File: src/rtl/tdm_demux4.sv
// Receive side of a 4-slot TDM link: steers samples into slot shadows and
// publishes whole frames atomically. Optional parity checking via TDM_PARITY_EN.
module tdm_demux4 #(
  parameter int unsigned WIDTH = 1
) (
  input  logic             clk,
  input  logic             rst_n,
  input  logic [WIDTH-1:0] din,
  input  logic             din_valid,
  input  logic             sync,
`ifdef TDM_PARITY_EN
  input  logic             din_par,
  output logic             par_err,
`endif
  output logic [WIDTH-1:0] y0,
  output logic [WIDTH-1:0] y1,
  output logic [WIDTH-1:0] y2,
  output logic [WIDTH-1:0] y3,
  output logic             frame_valid,
  output logic             locked,
  output logic             sync_err
);

  localparam int unsigned SLOT_W = 2;

  typedef enum logic {
    HUNT   = 1'b0,
    LOCKED = 1'b1
  } state_e;

  state_e             state_q, state_d;
  logic [SLOT_W-1:0]  slot_q, slot_d;
  logic [WIDTH-1:0]   sh0_q, sh0_d, sh1_q, sh1_d, sh2_q, sh2_d;
  logic [WIDTH-1:0]   y0_q, y0_d, y1_q, y1_d, y2_q, y2_d, y3_q, y3_d;
  logic               fv_q, fv_d;
  logic               serr_q, serr_d;

`ifdef TDM_PARITY_EN
  logic par_bad_c;
  logic ferr_q, ferr_d;
  logic perr_q, perr_d;

  // Even parity: din_par must equal the XOR of all din bits.
  assign par_bad_c = din_par ^ (^din);
`endif

  always_ff @(posedge clk) begin
    if (!rst_n) begin
      state_q <= HUNT;
      slot_q  <= '0;
      sh0_q   <= '0;
      sh1_q   <= '0;
      sh2_q   <= '0;
      y0_q    <= '0;
      y1_q    <= '0;
      y2_q    <= '0;
      y3_q    <= '0;
      fv_q    <= 1'b0;
      serr_q  <= 1'b0;
`ifdef TDM_PARITY_EN
      ferr_q  <= 1'b0;
      perr_q  <= 1'b0;
`endif
    end else begin
      state_q <= state_d;
      slot_q  <= slot_d;
      sh0_q   <= sh0_d;
      sh1_q   <= sh1_d;
      sh2_q   <= sh2_d;
      y0_q    <= y0_d;
      y1_q    <= y1_d;
      y2_q    <= y2_d;
      y3_q    <= y3_d;
      fv_q    <= fv_d;
      serr_q  <= serr_d;
`ifdef TDM_PARITY_EN
      ferr_q  <= ferr_d;
      perr_q  <= perr_d;
`endif
    end
  end

  // Next-state: idle cycles hold everything and drop the pulses.
  always_comb begin
    state_d = state_q;
    slot_d  = slot_q;
    sh0_d   = sh0_q;
    sh1_d   = sh1_q;
    sh2_d   = sh2_q;
    y0_d    = y0_q;
    y1_d    = y1_q;
    y2_d    = y2_q;
    y3_d    = y3_q;
    fv_d    = 1'b0;
    serr_d  = 1'b0;
`ifdef TDM_PARITY_EN
    ferr_d  = ferr_q;
    perr_d  = 1'b0;
`endif
    if (din_valid) begin
      unique case (state_q)
        HUNT: begin
          if (sync) begin
            sh0_d   = din;
            slot_d  = SLOT_W'(1);
            state_d = LOCKED;
`ifdef TDM_PARITY_EN
            ferr_d  = 1'b0;
`endif
          end
        end
        LOCKED: begin
          if (sync && (slot_q != SLOT_W'(0))) begin
            // Misplaced sync: drop the partial frame and realign on this sample.
            serr_d = 1'b1;
            sh0_d  = din;
            slot_d = SLOT_W'(1);
`ifdef TDM_PARITY_EN
            ferr_d = par_bad_c;
`endif
          end else begin
            unique case (slot_q)
              SLOT_W'(0): sh0_d = din;
              SLOT_W'(1): sh1_d = din;
              SLOT_W'(2): sh2_d = din;
              default: begin
                y0_d = sh0_q;
                y1_d = sh1_q;
                y2_d = sh2_q;
                y3_d = din;
                fv_d = 1'b1;
              end
            endcase
            slot_d = slot_q + SLOT_W'(1);
`ifdef TDM_PARITY_EN
            if (slot_q == SLOT_W'(3)) begin
              perr_d = ferr_q | par_bad_c;
              ferr_d = 1'b0;
            end else begin
              ferr_d = ferr_q | par_bad_c;
            end
`endif
          end
        end
        default: state_d = HUNT;
      endcase
    end
  end

  assign y0          = y0_q;
  assign y1          = y1_q;
  assign y2          = y2_q;
  assign y3          = y3_q;
  assign frame_valid = fv_q;
  assign sync_err    = serr_q;
  assign locked      = (state_q == LOCKED);
`ifdef TDM_PARITY_EN
  assign par_err     = perr_q;
`endif

endmodule

File: config.mk
export PLATFORM = ihp-sg13g2
export DESIGN_NAME = tdm_demux4
export DESIGN_NICKNAME = d
export VERILOG_FILES = /design/src/rtl/tdm_demux4.sv
export SDC_FILE = /design/constraint.sdc
export NUM_CORES = 1
export LEC_CHECK = 0
export BUFFER_PORTS_ARGS = -buffer_cell sg13g2_buf_2
export CAP_MARGIN = 20
export CELL_PAD_IN_SITES_DETAIL_PLACEMENT = 1
export CELL_PAD_IN_SITES_GLOBAL_PLACEMENT = 2
export CORE_AREA = 17 17 80 83
export CTS_CLUSTER_DIAMETER = 40
export DETAILED_ROUTE_END_ITERATION = 10
export DIE_AREA = 0 0 97 100
export GPL_TIMING_DRIVEN = 0
export HOLD_SLACK_MARGIN = 0.08
export MAX_ROUTING_LAYER = Metal4
export PLACE_DENSITY = 0.59
export SYNTH_ARGS = -nofsm -noshare
export SYNTH_HDL_FRONTEND = slang
export SYNTH_SLANG_ARGS = --single-unit
File: constraint.sdc
create_clock -name clk -period 1.5 [get_ports clk]
set_input_delay 0.225 -clock clk [delete_from_list [all_inputs] [get_ports clk]]
set_output_delay 0.225 -clock clk [all_outputs]
set_load 0.02 [all_outputs]
Yosys cells after proc, flatten, opt, wreduce, memory -nomap -nowiden
Index checks and enable logic that the tools add are counted.
W data, S select, Z words.
- flip-flop bits (word level): 12
- bits of input ports: 5
- output and inout bits: 7
- logic and storage cells: 43
- $add $sub $neg: 1
- multiplexer cells: 11
- equality and inequality tests: 4
- bitwise operators: 5
- reduce and logical (&&, ||, !) cells: 11
- operators by type and width (operator ; count):
    $reduce_and A4 Y1 ; 3
    $mux W1 ; 7
    $reduce_and A3 Y1 ; 2
    $not A1 Y1 ; 5
    $mux W2 ; 2
    $pmux W2 S2 ; 1
    $reduce_or A4 Y1 ; 1
    $ne A3 B1 Y1 const B ; 1
    $reduce_or A3 Y1 ; 1
    $add A2 B1 Y2 const B ; 1
    $eq A2 B1 Y1 const B ; 1
    $eq A2 B2 Y1 const B ; 1
    $logic_not A2 Y1 ; 1
    $ne A2 B2 Y1 const B ; 1
    $pmux W1 S2 ; 1
    $reduce_and A2 Y1 ; 1
    $reduce_bool A2 Y1 ; 1
    $logic_and A1 B1 Y1 ; 1

Depth between registers and ports, before layout
Gate-level depths: netlist of run 1.
- depth after elaboration: 4
- gate-level depth with buffers: 3
- depth with buffers taken out: 3

Worst setup path after synthesis of run 1
No wires, ideal clock.
- path kind: reg-to-reg
- start: reg state_q, in the netlist locked
- end: reg y3_q, in the netlist y3
- setup slack: 0.570 ns
- setup time: 0.122 ns
- path buffers: 0
- required time: 1.378 ns
- period minus slack after synthesis: 0.930 ns
- stages on the path, launching flop included: 4
- arrival: 0.808 ns
- cell sequence: dfrbpq_1 > nand3b_1 > nor3_2 > mux2_1
- cells in the longest elaborated chain, start to end: 1
- RTL lines (what ; line ; source):
    from (decl) ; 31 ; state_e state_q, state_d;
    from (signal assigned) ; 65 ; state_q <= state_d;
    $reduce_and A4 Y1 (no line) ; n/a ;
    to (signal assigned) ; 73 ; y3_q <= y3_d;
    to (decl) ; 34 ; logic [WIDTH-1:0] y0_q, y0_d, y1_q, y1_d, y2_q, y2_d, y3_q, y3_d;
Every way passes these cells.
A chain may end at the register's enable or synchronous reset.

Worst setup path in the final report of run 1
- start: reg state_q, in the netlist locked
- end: reg y0_q, in the netlist y0
- cells in the longest elaborated chain, start to end: 1
- RTL lines (what ; line ; source):
    $reduce_and A4 Y1 (no line) ; n/a ;
    to (signal assigned) ; 70 ; y0_q <= y0_d;
    to (decl) ; 34 ;
Every way passes these cells.

==> results_dict.tcl, run 1 <==
set metrics [dict create \
    reg2regPathDepth 3 \
    vias 388 \
    outcome "complete, no violations" \
    area_growth_pct 21.2 \
    hold_violations 0 \
    hold_buffers 0 \
    whs_path_depth 3 \
    cts-htree-levels 1 \
    ys_seq_elements 12 \
    worstPathRequired_ps 1560 \
    grt_start_max_net_pins 9 \
    hp-class "in2reg" \
    yosys.area.top_type "dfrbpq_1" \
    gr-max-usage-layer "Metal2" \
    setup_violations 0 \
    drive_above_1_share_pct 20.5 \
    worstMarginPinSlew_ps 270 \
    power.total_mw 0.572 \
    die_w_um 97 \
    whs_ps 248 \
    grt_overflow 0 \
    syn-mean-instance-area_um2 19.4 \
    grt_pass1_wl_um 2790 \
    cts_resized 0 \
    postSynthCellCount 52 \
    metal2_usage_pct 7.46 \
    maxSlewViolCount 0 \
    placed_cells 75 \
    maxClockFrequency_mhz 965 \
    clock_skew_ps 2.98 \
    drtPass1Iterations 4 \
    setup_tns_ps 0 \
    cts_setup_buffers 0 \
    start_util_pct 26.7 \
    routed_wl_um 1650 \
    ys_seq_area_share_pct 58.3 \
    rrSetupSlack_ps 460 \
    nets 85 \
    drt_iter0_drc 24 \
    layoutNonFillerInstCount 78 \
    grt_use_metal3_pct 4.37 \
    r2r_start "locked$_SDFFE_PN0P_" \
    yosysUniqueCellTypes 17 \
    wl_per_cell_um 21.1 \
    coreArea_mm2 0.00377 \
    rsz0062_at_grt "false" \
    via_per_inst 4.97 \
    syn-cell-area_mm2 0.00101 \
    cts-buffers-inserted 3 \
    hpwl_um 1290 \
    cts.path.max_buffers 2 \
    holdPathEnd "sync_err$_SDFF_PN0_" \
    maxSlewHeadroom_pct 89.2 \
    drv_fanout 0 \
    die_h_um 100 \
    die-area_mm2 0.00970 \
    fin_crit_ps 1040 \
    power_density_mw_per_mm2 468 \
    critPathKind "reg2reg" \
    fin_crit_sh_pct 69.1 \
    boundaryPins 12 \
    antenna_found_initial 0 \
    vdd_drop_max_v 0.00158 \
    ant_nets 0 \
    grt_pass1_vias 463 \
    num_antenna_cells 0 \
    min_from "sync" \
    leakage_nw 155 \
    tap_cells 0 \
    critPathCaptureType "flip-flop" \
    critPathArrivalTime_ps 1100 \
    worstReg2RegEnd "y0$_SDFFE_PN0P_" \
    cp-start-kind "flip-flop" \
    io_buffers 11 \
    fp-row-count 16 \
    grt_util_metal4_pct 0 \
    crit_path_max_fanout 6 \
    synthTopCellsByArea "dfrbpq_1, mux2_1, and2_1, a21oi_1, inv_1" \
    numClockSinks 12 \
    yosys_warnings 1 \
    path_clk_slew_ps 70 \
    synth_top_area_share_pct 58.3 \
    cts_tree "done" \
    clk_latency_ps 170 \
    routabilityCongestion 0.604 \
    drc 0 \
    drv_cap 0 \
    root_buffer "buf_2" \
    utilization_pct 32.4 \
    track_usage_pct 3.99 \
]
-- critical path, stage by stage, from the launching register on --
cell and delay [ps]:
dfrbpq_1 250, nand3b_1 200, nor3_2 260, mux2_1 220
-- metrics by stage --
step | cell area, um2 | worst slack, ps
floorplan | 1090 | 570
global placement | 1190 | 378
detailed placement | 1200 | 384
CTS | 1220 | 432
global route | 1220 | 345
finish | 1220 | 463
-- worst max path at each step --
stage	start	end	slack (ps)	cells after the start
after floorplan	locked$_SDFFE_PN0P_	y3$_SDFFE_PN0P_	570	3
after global placement	sync	y0$_SDFFE_PN0P_	380	4
after detailed placement	sync	y0$_SDFFE_PN0P_	380	4
after CTS	locked$_SDFFE_PN0P_	y0$_SDFFE_PN0P_	430	3
after global routing	locked$_SDFFE_PN0P_	y2$_SDFFE_PN0P_	350	3
final	locked$_SDFFE_PN0P_	y0$_SDFFE_PN0P_	460	3
-- cells in the mapped netlist, drive strengths merged --
master and number:
inv 4, buf 1, mux2 7, nand2 1
dfrbpq 12, a22oi 2, nand3 1, nor3 2
a21oi 3, nor2b 1, o21ai 2, nand3b 1
tiehi 1, or3 1, nor2 3, and2 10
-- final cells by class --
type                            count  area [um2]
Timing Repair Buffer               12         107
Sequential cell                    12         588
Multi-Input combinational cell     34         385
Fill cell                         284        2550
Tie cell                           12        87.1
Clock buffer                        3        27.2
Buffer                              1        7.26
Inverter                            4        21.8
-- routing by layer --
layer	wire length, um	vias to the layer above	part of all wire [%]
Metal1	-	227	-
Metal2	891	161	54
Metal3	755	0	46
Metal4	0	0	0
Metal5	0	-	0
-- where the power goes --
| part | switching [mW] | internal (mW) |
|---|---|---|
| registers | 0.00331 | 0.436 |
| clock network | 0.0645 | 0.0401 |
| logic | 0.0176 | 0.0106 |
-- placed cells by master (no fill, tap or decap) --
cell type	count
a21oi_1	3
dfrbpq_1	12
nor3_1	1
tiehi	12
mux2_1	7
a22oi_1	2
nand3_1	1
nand3b_1	1
nor2_1	3
or3_2	1
nor2b_1	1
nand2_1	1
nor3_2	1
buf_2	14
o21ai_1	2
inv_1	4
buf_1	2
and2_1	10
-- flip-flops by register name, summed over array words and instances (netlist names) --
register and flops:
y2 1, sh0_q 1, y0 1, y3 1, locked 1, sh1_q 1
slot_q 2, y1 1, sync_err 1, sh2_q 1, frame_valid 1
-- logic make-up after synthesis --
logic type             synth area share, %
other                                0.719
flip-flops                            58.3
AND/OR/NAND/NOR                       18.9
AO/OA/AOI/OAI                         6.65
multiplexers                          12.6
buffers and inverters                 2.88
No activity file was read; power rests on OpenSTA's default activity.
==> run 2, diff against run 1 <==
==> constraint.sdc (replaced) <==
create_clock -name clk -period 1.1 [get_ports clk]
set_input_delay 0.165 -clock clk [delete_from_list [all_inputs] [get_ports clk]]
set_output_delay 0.165 -clock clk [all_outputs]
set_load 0.02 [all_outputs]
==> run 2 against run 1 <==
Effect of this change:
- core utilization is 0.63 points higher
- critical path depth up 1
- die area unchanged
- combinational power increased by 36%
- clock skew is 2.3 ps lower
- wire length up 0.18%
- sequential cell count is the same
- hold slack worse by 62 ps
- register-to-register slack got worse by 330 ps
- total power is 36% higher
- non-clock buffer count rose by 1
- largest power group unchanged
- highest routed layer unchanged
==> results_dict.tcl, run 2 (synthesis gave the netlist of run 1 again) <==
set metrics [dict create \
    outcome "complete, no violations" \
    drv_cap 0 \
    dr_wl_metal3_um 780 \
    worstPathRequired_ps 1160 \
    reg2regPathDepth 4 \
    via_per_inst 4.97 \
    cts_setup_buffers 0 \
    start_util_pct 26.7 \
    coreArea_mm2 0.00377 \
    cp-start-kind "flip-flop" \
    num_antenna_cells 0 \
    drt_iter0_drc 26 \
    die_w_um 97 \
    root_buffer "buf_2" \
    largest_register_ffs 2 \
    vias 393 \
    slowest_delay_ps 260 \
    clock_skew_ps 0.701 \
    critPathKind "reg2reg" \
    slowest_stage "dfrbpq_1" \
    fin_crit_sh_pct 88.2 \
    ff_latch_area_um2 588 \
    hp-class "in2reg" \
    metal2_length_um 870 \
    maxClockFrequency_mhz 1030 \
    whs_path_depth 3 \
    boundaryPins 12 \
    path_clk_slew_ps 70 \
    clk_latency_ps 170 \
    drv_fanout 0 \
    worstMarginPinSlew_ps 178 \
    die_h_um 100 \
    ant_nets 0 \
    cts-htree-levels 1 \
    vdd_drop_max_v 0.00280 \
    io_buffers 11 \
    critPathArrivalTime_ps 1030 \
    drc 0 \
    hpwl_um 1290 \
    multi_input_area_um2 385 \
    numClockSinks 12 \
    fill_cells 282 \
    leakage_nw 154 \
    grt_pass1_vias 463 \
    regMostFlops "slot_q" \
    cts-buffers-inserted 3 \
    fp-row-count 16 \
    setup_violations 0 \
    tap_cells 0 \
    area_growth_pct 23.6 \
    grt_pass1_wl_um 2790 \
    critPathCaptureType "flip-flop" \
    crit_path_max_fanout 6 \
    maxSlewViolCount 0 \
    drtPass1Iterations 2 \
    routed_wl_um 1650 \
    grt_overflow 0 \
    maxSlewHeadroom_pct 92.9 \
    grt_start_max_net_pins 9 \
    setup_tns_ps 0 \
    hold_buffers 0 \
    layout_commonest_cell "buf_2" \
    power_density_mw_per_mm2 625 \
    routabilityCongestion 0.604 \
    cts.path.max_buffers 2 \
    die-area_mm2 0.00970 \
    drive_above_1_share_pct 21.5 \
    track_usage_pct 3.99 \
    cts_resized 0 \
    final_cell_mix "buf_2, dfrbpq_1, tiehi" \
    crit_chain "nand3b_1 > nor3_2 > buf_8 > mux2_1" \
    antenna_found_initial 0 \
    fin_crit_ps 971 \
    cts_tree "done" \
    nets 86 \
    wl_per_cell_um 20.9 \
    hold_violations 0 \
    utilization_pct 33.0 \
    wl_metal4_um 0 \
    rsz0062_at_grt "false" \
]
run 2: changes by cell type in the layout (fill, tap and decap cells not counted), sizes merged:
cell / change
buf: +1
run 2: final timing paths:
kind / from / end / slack (ps)
max: locked$_SDFFE_PN0P_ / y0$_SDFFE_PN0P_ / 130
min: sync / sync_err$_SDFF_PN0_ / 190
max reg2reg: locked$_SDFFE_PN0P_ / y0$_SDFFE_PN0P_ / 130
min reg2reg: locked$_SDFFE_PN0P_ / locked$_SDFFE_PN0P_ / 360
run 2: critical path, delay by kind of cell, from the launching register on:
family,cells,cell delay (ps)
AND/OR/NAND/NOR,2,350
flip-flops,1,260
multiplexers,1,150
buffers and inverters,1,110
run 2: final cells by class:
cell class / count / area share (%)
Sequential cell: 12 / 47.2
Multi-Input combinational cell: 34 / 30.9
Timing Repair Buffer: 13 / 10.5
Tie cell: 12 / 6.99
Clock buffer: 3 / 2.18
Inverter: 4 / 1.75
Buffer: 1 / 0.582
run 2: routing by layer:
layer	share of wire, %	global-route usage (%)	up-vias
Metal5	0	-	-
Metal4	0	0	0
Metal3	47	4.37	0
Metal2	53	7.46	165
Metal1	-	-	228
run 2: power by group:
group          total (mW)  internal (mW)  switching [mW]
clock               0.142         0.0547          0.0869
sequential          0.599          0.594         0.00458
combinational      0.0384         0.0145          0.0239
total               0.779          0.663           0.115
run 2: through the flow:
| step | setup slack (ps) | cells | instance area, um2 | hold slack (ps) | power [mW] |
|---|---|---|---|---|---|
| finish | 129 | 79 | 1250 | 186 | 0.779 |
| global route | 40.2 | 79 | 1250 | 186 | 0.811 |
| CTS | 32.0 | 78 | 1220 | 178 | 0.790 |
| detailed placement | 44.0 | 75 | 1200 | 347 | 0.649 |
| global placement | 37.5 | 74 | 1190 | 333 | 0.648 |
| floorplan | 170 | 63 | 1090 | 250 | 0.632 |
==> run 3, diff against run 2 <==
==> constraint.sdc (replaced) <==
create_clock -name clk -period 0.9 [get_ports clk]
set_input_delay 0.135 -clock clk [delete_from_list [all_inputs] [get_ports clk]]
set_output_delay 0.135 -clock clk [all_outputs]
set_load 0.02 [all_outputs]
==> run 3 against run 2 <==
Effect of this change:
- global-route usage fell by 0.27 points
- register-to-register slack got worse by 100 ps
- via count fell by 1.0%
- cell count rose by 5.1%
- setup slack got worse by 100 ps
- fmax rose by 11%
- largest cell class unchanged
- highest routed layer unchanged
==> results_dict.tcl, run 3 (synthesis gave the netlist of run 1 again) <==
set metrics [dict create \
    metal2_usage_pct 6.50 \
    path_clk_slew_ps 70 \
    cts.path.max_buffers 2 \
    critPathKind "reg2reg" \
    maxSlewViolCount 0 \
    worstMarginPinSlew_ps 181 \
    die_w_um 97 \
    boundaryPins 12 \
    rsz0062_at_grt "true" \
    gr-max-usage-layer "Metal2" \
    grt_overflow 0 \
    worstPathRequired_ps 960 \
    drv_fanout 0 \
    routed_wl_um 1660 \
    cts-htree-levels 1 \
    maxClockFrequency_mhz 1140 \
    hp-class "in2reg" \
    largest_register_ffs 2 \
    wl_per_cell_um 19.9 \
    slowest_delay_ps 210 \
    grt_start_max_net_pins 9 \
    root_buffer "buf_2" \
    power.total_mw 0.975 \
    hold_buffers 0 \
    drc 0 \
    grt_pass1_wl_um 2580 \
    power_density_mw_per_mm2 759 \
    setup_violations 0 \
    area_growth_pct 27.3 \
    die-area_mm2 0.00970 \
    placed_area_mm2 0.00120 \
    drive_above_1_share_pct 22.9 \
    nets 89 \
    outcome "complete, no violations" \
    track_usage_pct 3.73 \
    cts-buffers-inserted 3 \
    critPathArrivalTime_ps 940 \
    start_util_pct 26.7 \
    regMostFlops "slot_q" \
    clk_latency_ps 170 \
    drt_iter0_drc 16 \
    antenna_found_initial 0 \
    io_buffers 11 \
    fp-row-count 16 \
    final_cell_mix "buf_2, tiehi, dfrbpq_1" \
    die_h_um 100 \
    drtPass1Iterations 4 \
    vdd_drop_max_v 0.00362 \
    critPathCaptureType "flip-flop" \
    cp-start-kind "flip-flop" \
    vias 389 \
    drv_cap 0 \
    numClockSinks 12 \
    layout_commonest_cell "buf_2" \
    fill_cells 275 \
    cts_tree "done" \
    grt_pass1_vias 422 \
    grt_util_metal4_pct 0 \
    crit_chain "nand3b_1 > nor3_2 > buf_8 > mux2_1" \
    leakage_nw 153 \
    hold_violations 0 \
    maxSlewHeadroom_pct 92.8 \
    slowest_stage "dfrbpq_2" \
    ant_nets 0 \
    routabilityCongestion 0.606 \
    fin_crit_ps 875 \
    num_antenna_cells 0 \
    grt_use_metal3_pct 4.41 \
    via_per_inst 4.69 \
    rrSetupSlack_ps 20 \
    fin_ws_ps 24.6 \
    worst_path_dominant_cell_family "simple AND/OR/NAND/NOR gates" \
    tap_cells 0 \
    pre_cts_slack_ps -140 \
    final_cell_area_mm2 0.00128 \
    clock_skew_ps 3.22 \
    crit_path_max_fanout 5 \
    coreArea_mm2 0.00377 \
    crit_buf_inv 1 \
    fin_crit_sh_pct 97.3 \
]
[run 3: changes by cell type in the layout (fill, tap and decap cells not counted)]
cell / before / now
buf_1: 2 / 6
dfrbpq_1: 12 / 11
dfrbpq_2: 0 / 1
nor3_1: 1 / 0
nor3_2: 1 / 2
[run 3: power breakdown]
| group | internal [mW] | total, mW | switching, mW |
|---|---|---|---|
| clock | 0.0793 | 0.194 | 0.114 |
| sequential | 0.726 | 0.730 | 0.00426 |
| combinational | 0.0192 | 0.0516 | 0.0324 |
[run 3: repair_timing]
action,in CTS,in global routing
resized for setup,0,1
pin swaps,1,0
setup buffers,4,0
setup endpoints to repair,6,6
[run 3: tightest hold or removal path: stages]
cell,delay [ps]
buf_2,90
nand3_1,50
nor2_1,30
[run 3: through the flow]
step,utilization [%],hold slack (ps),TNS [ps],instances
finish,34.0,149,0,83
CTS,33.8,136,0,83
floorplan,-,220,0,63
global placement,31.5,311,-604,74
detailed placement,31.7,310,-630,75
global route,34.0,132,-233,83
[run 3: layer usage]
metal   vias up  wire [um]
Metal1      234          -
Metal2      155        948
Metal3        0        707
Metal4        0          0
Metal5        -          0
[run 3: final cells by class]
cell class,instances,area [um2],area share (%)
Buffer,1,7.26,0.565
Sequential cell,12,590,45.9
Inverter,4,21.8,1.69
Timing Repair Buffer,16,152,11.9
Multi-Input combinational cell,34,392,30.5
Tie cell,12,87.1,6.78
Clock buffer,4,34.5,2.68
[run 3: final timing paths]
| check | from | endpoint | depth (start not counted) |
|---|---|---|---|
| worst max-delay path | locked$_SDFFE_PN0P_ | y0$_SDFFE_PN0P_ | 4 |
| worst max register to register | locked$_SDFFE_PN0P_ | y0$_SDFFE_PN0P_ | 4 |
| worst min-delay path | sync | sync_err$_SDFF_PN0_ | 3 |
| worst min register to register | slot_q[1]$_SDFFE_PN0P_ | sync_err$_SDFF_PN0_ | 2 |
